--- src/rtl/rob_nway_recover.sv ---
// N-wide reorder buffer: multi-lane in-order dispatch, in-order multi-lane commit,
// commit-time full flush, and selective branch recovery that squashes younger entries.
module rob_nway_recover #(
   parameter int unsigned DEPTH          = 32,
   parameter int unsigned DISPATCH_WIDTH = 2,
   parameter int unsigned COMMIT_WIDTH   = 2,
   parameter int unsigned WB_WIDTH       = 4,
   parameter int unsigned ARCH_REGS      = 32,
   parameter int unsigned PHYS_REGS      = 64,
   localparam int unsigned AW   = $clog2(ARCH_REGS),
   localparam int unsigned PW   = $clog2(PHYS_REGS),
   localparam int unsigned IW   = $clog2(DEPTH),
   localparam int unsigned CNTW = $clog2(DEPTH + 1)
) (
   input  logic                           clock,
   input  logic                           reset,
   input  logic [DISPATCH_WIDTH-1:0]      disp_valid_i,
   input  logic [DISPATCH_WIDTH-1:0]      disp_rd_wen_i,
   input  logic [DISPATCH_WIDTH*AW-1:0]   disp_rd_arch_i,
   input  logic [DISPATCH_WIDTH*PW-1:0]   disp_new_prf_i,
   input  logic [DISPATCH_WIDTH*PW-1:0]   disp_old_prf_i,
   output logic [DISPATCH_WIDTH-1:0]      disp_alloc_o,
   output logic [DISPATCH_WIDTH*IW-1:0]   disp_rob_idx_o,
   output logic [CNTW-1:0]                free_slots_o,
   input  logic [WB_WIDTH-1:0]            wb_valid_i,
   input  logic [WB_WIDTH*IW-1:0]         wb_rob_idx_i,
   input  logic [WB_WIDTH-1:0]            wb_exception_i,
   input  logic [WB_WIDTH-1:0]            wb_mispred_i,
   input  logic                           br_recover_valid_i,
   input  logic [IW-1:0]                  br_recover_rob_idx_i,
   output logic [COMMIT_WIDTH-1:0]        commit_valid_o,
   output logic [COMMIT_WIDTH-1:0]        commit_rd_wen_o,
   output logic [COMMIT_WIDTH*AW-1:0]     commit_rd_arch_o,
   output logic [COMMIT_WIDTH*PW-1:0]     commit_new_prf_o,
   output logic [COMMIT_WIDTH*PW-1:0]     commit_old_prf_o,
   output logic [COMMIT_WIDTH*IW-1:0]     commit_rob_idx_o,
   output logic                           flush_o,
   output logic [IW-1:0]                  flush_rob_idx_o,
   output logic [CNTW-1:0]                count_o,
   output logic                           empty_o,
   output logic                           full_o
);

   // (a + b) mod DEPTH for a, b < DEPTH; exact for non-power-of-two DEPTH
   function automatic logic [IW-1:0] idx_add(input logic [IW-1:0] a, input logic [IW-1:0] b);
      logic [IW:0] s;
      s = {1'b0, a} + {1'b0, b};
      if (s >= (IW+1)'(DEPTH)) s = s - (IW+1)'(DEPTH);
      return s[IW-1:0];
   endfunction

   // (a - h) mod DEPTH: age of slot a relative to head h
   function automatic logic [IW-1:0] idx_dist(input logic [IW-1:0] a, input logic [IW-1:0] h);
      logic [IW:0] s;
      if (a >= h) s = {1'b0, a} - {1'b0, h};
      else        s = {1'b0, a} + (IW+1)'(DEPTH) - {1'b0, h};
      return s[IW-1:0];
   endfunction

   logic [IW-1:0]    head_q, head_d, tail_q, tail_d;
   logic [CNTW-1:0]  count_q, count_d;
   logic [DEPTH-1:0] valid_q, valid_d, ready_q, ready_d;
   logic [DEPTH-1:0] exc_q, exc_d, mis_q, mis_d, wen_q, wen_d;
   logic [AW-1:0]    arch_q [DEPTH];
   logic [AW-1:0]    arch_d [DEPTH];
   logic [PW-1:0]    new_q  [DEPTH];
   logic [PW-1:0]    new_d  [DEPTH];
   logic [PW-1:0]    old_q  [DEPTH];
   logic [PW-1:0]    old_d  [DEPTH];

   logic [COMMIT_WIDTH-1:0]   cm_vld;
   logic [IW-1:0]             cm_idx [COMMIT_WIDTH];
   logic [CNTW-1:0]           n_commit;
   logic                      cm_block;
   logic                      flush;
   logic [IW-1:0]             flush_idx;
   logic [DISPATCH_WIDTH-1:0] grant;
   logic [IW-1:0]             d_idx [DISPATCH_WIDTH];
   logic [CNTW-1:0]           n_grant;
   logic                      g_block;
   logic [CNTW-1:0]           free_slots;
   logic [IW-1:0]             br_dist;

   assign free_slots = CNTW'(DEPTH) - count_q;

   // Commit selection: contiguous ready lanes from head; a flagged lane ends the group
   always_comb begin
      cm_vld    = '0;
      n_commit  = '0;
      cm_block  = 1'b0;
      flush     = 1'b0;
      flush_idx = '0;
      for (int i = 0; i < COMMIT_WIDTH; i++) begin
         cm_idx[i] = idx_add(head_q, IW'(i));
         if (!cm_block && valid_q[cm_idx[i]] && ready_q[cm_idx[i]]) begin
            cm_vld[i] = 1'b1;
            n_commit  = n_commit + CNTW'(1);
            if (exc_q[cm_idx[i]] || mis_q[cm_idx[i]]) begin
               flush     = 1'b1;
               flush_idx = cm_idx[i];
               cm_block  = 1'b1;
            end
         end else begin
            cm_block = 1'b1;
         end
      end
   end

   // Dispatch grant: contiguous lanes while slots remain; blocked by reset, flush, recovery
   always_comb begin
      grant   = '0;
      n_grant = '0;
      g_block = reset || flush || br_recover_valid_i;
      for (int i = 0; i < DISPATCH_WIDTH; i++) begin
         d_idx[i] = idx_add(tail_q, IW'(i));
         if (!g_block && disp_valid_i[i] && (CNTW'(i) < free_slots)) begin
            grant[i] = 1'b1;
            n_grant  = n_grant + CNTW'(1);
         end else begin
            g_block = 1'b1;
         end
      end
   end

   // Next state: writeback, retirement, then flush / recovery / dispatch by priority
   always_comb begin
      head_d  = idx_add(head_q, IW'(n_commit));
      tail_d  = tail_q;
      count_d = count_q;
      valid_d = valid_q;
      ready_d = ready_q;
      exc_d   = exc_q;
      mis_d   = mis_q;
      wen_d   = wen_q;
      arch_d  = arch_q;
      new_d   = new_q;
      old_d   = old_q;
      br_dist = idx_dist(br_recover_rob_idx_i, head_q);

      for (int p = 0; p < WB_WIDTH; p++) begin
         if (wb_valid_i[p] && valid_q[wb_rob_idx_i[p*IW +: IW]]) begin
            ready_d[wb_rob_idx_i[p*IW +: IW]] = 1'b1;
            exc_d[wb_rob_idx_i[p*IW +: IW]]   = exc_d[wb_rob_idx_i[p*IW +: IW]] | wb_exception_i[p];
            mis_d[wb_rob_idx_i[p*IW +: IW]]   = mis_d[wb_rob_idx_i[p*IW +: IW]] | wb_mispred_i[p];
         end
      end

      for (int i = 0; i < COMMIT_WIDTH; i++) begin
         if (cm_vld[i]) valid_d[cm_idx[i]] = 1'b0;
      end

      if (flush) begin
         valid_d = '0;
         ready_d = '0;
         exc_d   = '0;
         mis_d   = '0;
         head_d  = idx_add(flush_idx, IW'(1));
         tail_d  = idx_add(flush_idx, IW'(1));
         count_d = '0;
      end else if (br_recover_valid_i) begin
         // Squash everything strictly younger than the branch; the branch survives
         for (int j = 0; j < DEPTH; j++) begin
            if (idx_dist(IW'(j), head_q) > br_dist) begin
               valid_d[j] = 1'b0;
               ready_d[j] = 1'b0;
            end
         end
         tail_d  = idx_add(br_recover_rob_idx_i, IW'(1));
         count_d = CNTW'(br_dist) + CNTW'(1) - n_commit;
      end else begin
         for (int i = 0; i < DISPATCH_WIDTH; i++) begin
            if (grant[i]) begin
               valid_d[d_idx[i]] = 1'b1;
               ready_d[d_idx[i]] = 1'b0;
               exc_d[d_idx[i]]   = 1'b0;
               mis_d[d_idx[i]]   = 1'b0;
               wen_d[d_idx[i]]   = disp_rd_wen_i[i];
               arch_d[d_idx[i]]  = disp_rd_arch_i[i*AW +: AW];
               new_d[d_idx[i]]   = disp_new_prf_i[i*PW +: PW];
               old_d[d_idx[i]]   = disp_old_prf_i[i*PW +: PW];
            end
         end
         tail_d  = idx_add(tail_q, IW'(n_grant));
         count_d = count_q + n_grant - n_commit;
      end
   end

   // State registers with asynchronous active-high reset
   always_ff @(posedge clock or posedge reset) begin
      if (reset) begin
         head_q  <= '0;
         tail_q  <= '0;
         count_q <= '0;
         valid_q <= '0;
         ready_q <= '0;
         exc_q   <= '0;
         mis_q   <= '0;
         wen_q   <= '0;
         for (int j = 0; j < DEPTH; j++) begin
            arch_q[j] <= '0;
            new_q[j]  <= '0;
            old_q[j]  <= '0;
         end
      end else begin
         head_q  <= head_d;
         tail_q  <= tail_d;
         count_q <= count_d;
         valid_q <= valid_d;
         ready_q <= ready_d;
         exc_q   <= exc_d;
         mis_q   <= mis_d;
         wen_q   <= wen_d;
         arch_q  <= arch_d;
         new_q   <= new_d;
         old_q   <= old_d;
      end
   end

   // Output drive; commit payload is zeroed on idle lanes
   always_comb begin
      disp_alloc_o     = grant;
      disp_rob_idx_o   = '0;
      commit_valid_o   = cm_vld;
      commit_rd_wen_o  = '0;
      commit_rd_arch_o = '0;
      commit_new_prf_o = '0;
      commit_old_prf_o = '0;
      commit_rob_idx_o = '0;
      for (int i = 0; i < DISPATCH_WIDTH; i++) disp_rob_idx_o[i*IW +: IW] = d_idx[i];
      for (int i = 0; i < COMMIT_WIDTH; i++) begin
         if (cm_vld[i]) begin
            commit_rd_wen_o[i]             = wen_q[cm_idx[i]];
            commit_rd_arch_o[i*AW +: AW]   = arch_q[cm_idx[i]];
            commit_new_prf_o[i*PW +: PW]   = new_q[cm_idx[i]];
            commit_old_prf_o[i*PW +: PW]   = old_q[cm_idx[i]];
            commit_rob_idx_o[i*IW +: IW]   = cm_idx[i];
         end
      end
      flush_o         = flush;
      flush_rob_idx_o = flush_idx;
      free_slots_o    = free_slots;
      count_o         = count_q;
      empty_o         = (count_q == '0);
      full_o          = (count_q == CNTW'(DEPTH));
   end

endmodule

--- config.mk ---
export PLATFORM = ihp-sg13g2
export DESIGN_NAME = rob_nway_recover
export DESIGN_NICKNAME = d
export VERILOG_FILES = /design/src/rtl/rob_nway_recover.sv
export SDC_FILE = /design/constraint.sdc
export NUM_CORES = 2
export LEC_CHECK = 0
export BUFFER_PORTS_ARGS = -buffer_cell sg13g2_buf_2
export CAP_MARGIN = 20
export CORE_MARGIN = 20
export CORE_UTILIZATION = 60
export CTS_BUF_LIST = sg13g2_buf_4 sg13g2_buf_8 sg13g2_buf_16
export CTS_CLUSTER_DIAMETER = 30
export DETAILED_ROUTE_END_ITERATION = 8
export PLACE_DENSITY = 0.78
export SLEW_MARGIN = 15
export SYNTH_ARGS = -nofsm -noshare
export SYNTH_HDL_FRONTEND = slang
export SYNTH_SLANG_ARGS = --single-unit
--- constraint.sdc ---
create_clock -name clock -period 21.9 [get_ports clock]
set_input_delay 2.19 -clock clock [delete_from_list [all_inputs] [get_ports clock]]
set_output_delay 2.19 -clock clock [all_outputs]
set_load 0.1 [all_outputs]
# Word-level counts from Yosys, hierarchy flattened
# Cells that the tools add are included.
[classes] reduce_logical=30 n_mux=355 addsub=87 magnitude_cmp=96 n_eq_ne=1 n_bitwise=32
[ops] op="2-to-1 mux 192 bit" count=8
[ops] op="2-to-1 mux 32 bit" count=42
[ops] op="bitwise mux 192 bit" count=4
[ops] op="2-to-1 mux 160 bit" count=4
[ops] op="2-to-1 mux 5 bit" count=119
[ops] op="bitwise mux 160 bit" count=2
[ops] op="bitwise mux 32 bit" count=10
[ops] op="bitwise AND 32 bit" count=8
[ops] op="OR 32 bit" count=6
[ops] op="> comparator 5 bit" count=32
[ops] op="subtractor 5 bit, first input constant" count=31
[ops] op="NOT 32 bit" count=4
[ops] op="binary-select mux 6 bit (select 5 bit)" count=4
[ops] op="binary-select mux 1 bit (select 5 bit)" count=22
[ops] op="2-to-1 mux 1 bit" count=108
[ops] op="2-to-1 mux 6 bit" count=18
[ops] op="subtractor 4 x 5 -> 5 bit, first input constant" count=16
[ops] op=">= comparator 5 bit, first input constant" count=15
[ops] op="demux 6 bit (select 5 bit)" count=2
[ops] op=">= comparator 6 bit, second input constant" count=10
[ops] op="binary-select mux 5 bit (select 5 bit)" count=2
[ops] op="demux 5 bit (select 5 bit)" count=2
[ops] op="less-than comparator 5 x 6 -> 1 bit, second input constant" count=8
[ops] op="demux 1 bit (select 5 bit)" count=8
[ops] op="30 further kinds" count=116
[word_totals] word_cells=705 reg_bits=720 output_inout_bits=80 input_bits=78

# Longest topological paths before layout
[logic_depth] depth_word=29 depth_mapped=31 depth_no_buf=23

# Worst setup path after synthesis
# Ideal clock, no wire load.
[synth_timing] path_type="in2out" start="input port reset" end="output port disp_alloc_o[1]" t_required_ns=19.710 arrival_time_ns=14.281 setup_slack_ns=5.429 stages=8 n_path_buf=2 cell_sequence="inv_1 > nand3_1 > or2_1 > or2_1 > buf_4 > inv_2 > and2_1 > buf_2"
[synth_via] elab_chain_len=10
[synth_lines] item="start: declaration" line_no="16" rtl="input logic reset,"
[synth_lines] item="logical OR 1 bit (*) (2 in series)" line_no="113" rtl="g_block = reset || flush || br_recover_valid_i;"
[synth_lines] item="logical NOT 1 bit" line_no="116" rtl="if (!g_block && disp_valid_i[i] && (CNTW'(i) < free_slots)) begin"
[synth_lines] item="logical AND 1 bit (2 in series)" line_no="116"
[synth_lines] item="2-to-1 mux 1 bit (*)" line_no="116"
[synth_lines] item="logical NOT 1 bit (*)" line_no="116"
[synth_lines] item="logical AND 1 bit (*) (2 in series)" line_no="116"
[synth_lines] item="2-to-1 mux 1 bit (*)" line_no="116"
[synth_lines] item="end: declaration" line_no="22" rtl="output logic [DISPATCH_WIDTH-1:0] disp_alloc_o,"
# Mark *: on every way between the ends. The rest lies on a longest branch, timed or not.

# Final worst setup path
[layout_timing] start="input port wb_rob_idx_i[0]" end="register mis_q[31]"
[layout_via] elab_chain_len=29 elab_cells_between_ends=36 cone_classes="order compare (2); mux (26); bitwise (6); reduce/logical (2)"
[layout_lines] item="start: declaration" line_no="26" rtl="input logic [WB_WIDTH*IW-1:0] wb_rob_idx_i,"
[layout_lines] item="less-than comparator 5 x 6 -> 1 bit (not written as such) / >= comparator 5 x 1 -> 1 bit (equally long branches)" line_no="144" rtl="mis_d[wb_rob_idx_i[p*IW +: IW]] = mis_d[wb_rob_idx_i[p*IW +: IW]] | wb_mispred_i[p];"
[layout_lines] item="logical AND 1 bit (not written as such)" line_no="144"
[layout_lines] item="2-to-1 mux 1 bit (not written as such)" line_no="144"
[layout_lines] item="demux 1 bit (select 5 bit)" line_no="144"
[layout_lines] item="bitwise mux 32 bit" line_no="144"
[layout_lines] item="2-to-1 mux 32 bit (*)" line_no="141" rtl="if (wb_valid_i[p] && valid_q[wb_rob_idx_i[p*IW +: IW]]) begin"
[layout_lines] item="binary-select mux 1 bit (select 5 bit)" line_no="144"
[layout_lines] item="2-to-1 mux 1 bit (not written as such)" line_no="144"
[layout_lines] item="(+14 left out)"
[layout_lines] item="2-to-1 mux 32 bit" line_no="172" rtl="if (grant[i]) begin"
[layout_lines] item="2-to-1 mux 32 bit" line_no="160" rtl="end else if (br_recover_valid_i) begin"
[layout_lines] item="2-to-1 mux 32 bit" line_no="152" rtl="if (flush) begin"
[layout_lines] item="bitwise AND 32 bit (no line)"
[layout_lines] item="2-to-1 mux 32 bit" line_no="172"
[layout_lines] item="2-to-1 mux 32 bit (*)" line_no="160"
[layout_lines] item="2-to-1 mux 32 bit (*)" line_no="152"
[layout_lines] item="via mis_d[31]" line_no="63" rtl="logic [DEPTH-1:0] exc_q, exc_d, mis_q, mis_d, wen_q, wen_d;"
[layout_lines] item="end signal: assignment" line_no="211" rtl="mis_q <= mis_d;"
[layout_lines] item="end: declaration" line_no="63"
# Mark *: on every way through the listed nets, which the timed path passes. The rest lies on a longest branch. The select of a mux whose other input is x is not followed.
# A chain may end at the register's enable or synchronous reset.

==> impl_metrics.yaml <==
synthesis:
  yosysUniqueCellTypes: 39
  netlist_area_um2: 101000
  synth_seq_area_share_pct: 35.1
  synth_fp_nets: 6755
  synth_comb_area_leader: "simple AND/OR/NAND/NOR gates"
  synthCells: 6677
  synthMuxAreaShare_pct: 17.3
  ys_warn_count: 1
  ys_ff_latch: 720
  synth_compound_area_share_pct: 15.2
  avgSynthCellArea_um2: 15.1
  synth_xor_area_share_pct: 0.910
  synthFlopType: "dfrbpq_1"
  synth-simple-area-share_pct: 22.8
clock_network:
  cts_tree: "done"
  cts_root_buf: "buf_16"
  cts_made_buffers: 243
  cts_hold_repair.buffers: 0
  cts_resized: 0
  clock_path_buffers: 4
  htreeDepth: 5
  cts_setup_buffers: 0
  clkSinkCount: 720
  clkTransAtPathRegs_ps: 20
  clock_latency_ps: 420
global_route:
  antenna_found_initial: 1
  overflow: 0
  grt_pass1_vias: 56300
  grt_start_max_net_pins: 17
  grt_pass1_wl_mm: 485
  grt_usage_pct: 21.4
worst_setup_path:
  path_max_fanout: 8
  max_stage_delay_ps: 660
  crit_path_start_kind: "input port"
  crit_family: "simple AND/OR/NAND/NOR gates"
  critPathArrivalTime_ps: 8230
  cp-end-kind: "flop"
  crit_top_cell: "buf_1"
  cpMaxStageDelayCell: "a221oi_1"
  worst-path-buf-inv: 7
  path_class: "input port to flop"
  required_ps: 22160
  crit_chain: "buf_2 > buf_1 > buf_1 > buf_1 > buf_1 > buf_1 > mux2_1 > nand4_1 > and4_1 > and3_1 > nand2_1 > mux2_1 > a221oi_1 > and4_1 > nand4_1 > a221oi_1 > nand3_1 > buf_1 > mux2_1 > a221oi_1 > nand4_1 > nor3_2 > a21oi_1"
final_layout:
  finalNonFillerCells: 7140
  drive_gt1_share_pct: 7.51
  area_growth_syn_to_layout_pct: 12.5
  postLayoutCoreUtil_pct: 68.3
  layout.nets: 7071
  diodes: 0
pwr:
  power_mw: 6.82
  power_density_nw_per_um2: 60.3
  ir_drop_mv: 1.94
  p_leak_nw: 4150
routing:
  first_pass_iters: 6
  vias: 62600
  ant_nets: 0
  drc_errors: 0
  dr.first_iter.drc_count: 8930
  wire_per_inst_um: 48.8
  viasPerCell: 8.76
  finalWirelength_mm: 349
placement:
  hpwlAfterDp_mm: 265
  dp_cells: 6748
  globalplace.congestion: 0.802
  dp_slack_ps: 14190
  port_buffers: 157
floorplan:
  die_h_um: 449
  nWellTaps: 0
  core_um2: 165000
  dieArea_um2: 202000
  row_count: 107
  start_util_pct: 60.8
  die_x_um: 449
  ios: 158
status:
  outcome: "complete, but fails checks"
  violations: "max-fanout violations"
timing:
  rsz0062_at_grt: "false"
  slew_headroom_pct: 58.8
  finalSetupViolCount: 0
  clock_skew_ps: 20.2
  drv_fanout: 1
  finalCritPeriodShare_pct: 36.4
  final.min_clock_period_ps: 7970
  worst_pin_slew_ps: 1030
  final.setup.tns_ps: 0
  max_freq_mhz: 125
  hold_viol_final: 0
  maxSlewViolCount: 0
  fin_ws_ps: 13930
worst_hold_path:
  min_path_type: "flop to flop"
job:
  drv_cap: 0
metal layers:
layer / vias up / part of all wire (%) / wire (um) / GRT usage [%]
Metal5: - / 3.9 / 13600 / 1.75
Metal1: 25400 / - / - / -
Metal4: 1158 / 19 / 66800 / 8.09
Metal3: 7033 / 40 / 138000 / 31.2
Metal2: 28900 / 37 / 130000 / 46.5
layout make-up:
type	instances	area, um^2
sequential	720	35300
multi-input combinational	4891	56600
clock inverter	108	760
timing repair buffer	1012	7630
fill	7381	52400
clock buffer	284	12100
inverter	125	689
layout by cell type (no fill, tap or decap), drive strengths merged, types with 63 or more instances in the layout:
master / instances
and2: 120
nand4: 72
a21o: 63
a21oi: 382
nor3: 150
a22oi: 626
a221oi: 99
mux2: 151
dfrbpq: 720
nand2b: 81
mux4: 385
inv: 233
nor2b: 82
buf: 1296
o21ai: 303
nand3: 172
nand2: 1487
nor2: 436
sequential cells by signal, indices dropped and copies added, names as in the netlist:
signal and flops:
new_q 192, old_q 192, arch_q 160, exc_q 32, mis_q 32, ready_q 32
valid_q 32, wen_q 32, count_o 6, head_q 5, tail_q 5
worst reg2reg max path: cells and delay by family, from the launching register on:
family / cells / stage delay, ps
buffers and inverters: 12 / 2500
AND/OR/NAND/NOR: 10 / 2470
AO/OA/AOI/OAI: 4 / 470
flip-flops: 1 / 250
multiplexers: 1 / 160
synth_stat cells (5+ instances only):
cell type / n / share of area [%]
nand2_1: 1487 / 11
dfrbpq_1: 720 / 35
buf_1: 719 / 5.2
a22oi_1: 626 / 6.8
nor2_1: 433 / 3.1
mux4_1: 385 / 15
a21oi_1: 369 / 3.3
o21ai_1: 303 / 2.7
nand3_1: 172 / 1.6
mux2_1: 151 / 2.7
nor3_1: 145 / 1.3
buf_2: 139 / 1.3
and2_1: 120 / 1.1
inv_1: 120 / 0.65
a221oi_1: 99 / 1.4
nor2b_1: 82 / 0.74
nand2b_1: 80 / 0.72
nand4_1: 72 / 0.78
a21o_1: 62 / 0.78
buf_4: 56 / 0.81
or2_1: 51 / 0.46
nor4_1: 48 / 0.52
and3_1: 47 / 0.59
xnor2_1: 42 / 0.61
and4_1: 26 / 0.38
buf_8: 24 / 0.56
nand3b_1: 23 / 0.29
xor2_1: 21 / 0.30
a21oi_2: 13 / 0.19
or4_1: 9 / 0.13
or3_1: 7 / 0.088
inv_2: 5 / 0.036
nor3_2: 5 / 0.081
nor4_2: 5 / 0.11
worst paths after layout:
path / start / endpoint / slack [ps] / cells past startpoint
setup / recovery: wb_rob_idx_i[0] / mis_q[31]$_DFF_PP0_ / 13930 / 23
hold / removal: new_q[127]$_DFFE_PP0P_ / new_q[127]$_DFFE_PP0P_ / 290 / 2
setup reg to reg: head_q[0]$_DFF_PP0_ / new_q[47]$_DFFE_PP0P_ / 15910 / 27
hold reg to reg: new_q[127]$_DFFE_PP0P_ / new_q[127]$_DFFE_PP0P_ / 290 / 2
max in group asynchronous: reset / ready_q[4]$_DFF_PP0_ / 17040 / 11
min in group asynchronous: reset / new_q[178]$_DFFE_PP0P_ / 2790 / 3
power by group:
part | switching (mW) | internal, mW
clock | 0.655 | 1.79
sequential | 0.279 | 2.26
combinational | 0.935 | 0.906
total | 1.87 | 4.95
cell families after synthesis:
group	after synthesis
AO/OA/AOI/OAI	1473
flip-flops	720
buffers and inverters	1066
AND/OR/NAND/NOR	2819
XOR/XNOR	63
multiplexers	536
metrics by stage:
step                hold slack, ps  cell area (um^2)
floorplan                      275            101000
global placement               284            100000
detailed placement             290            100000
CTS                            296            113000
global route                   309            113000
finish                         293            113000
(Power assumes the default switching activity.)
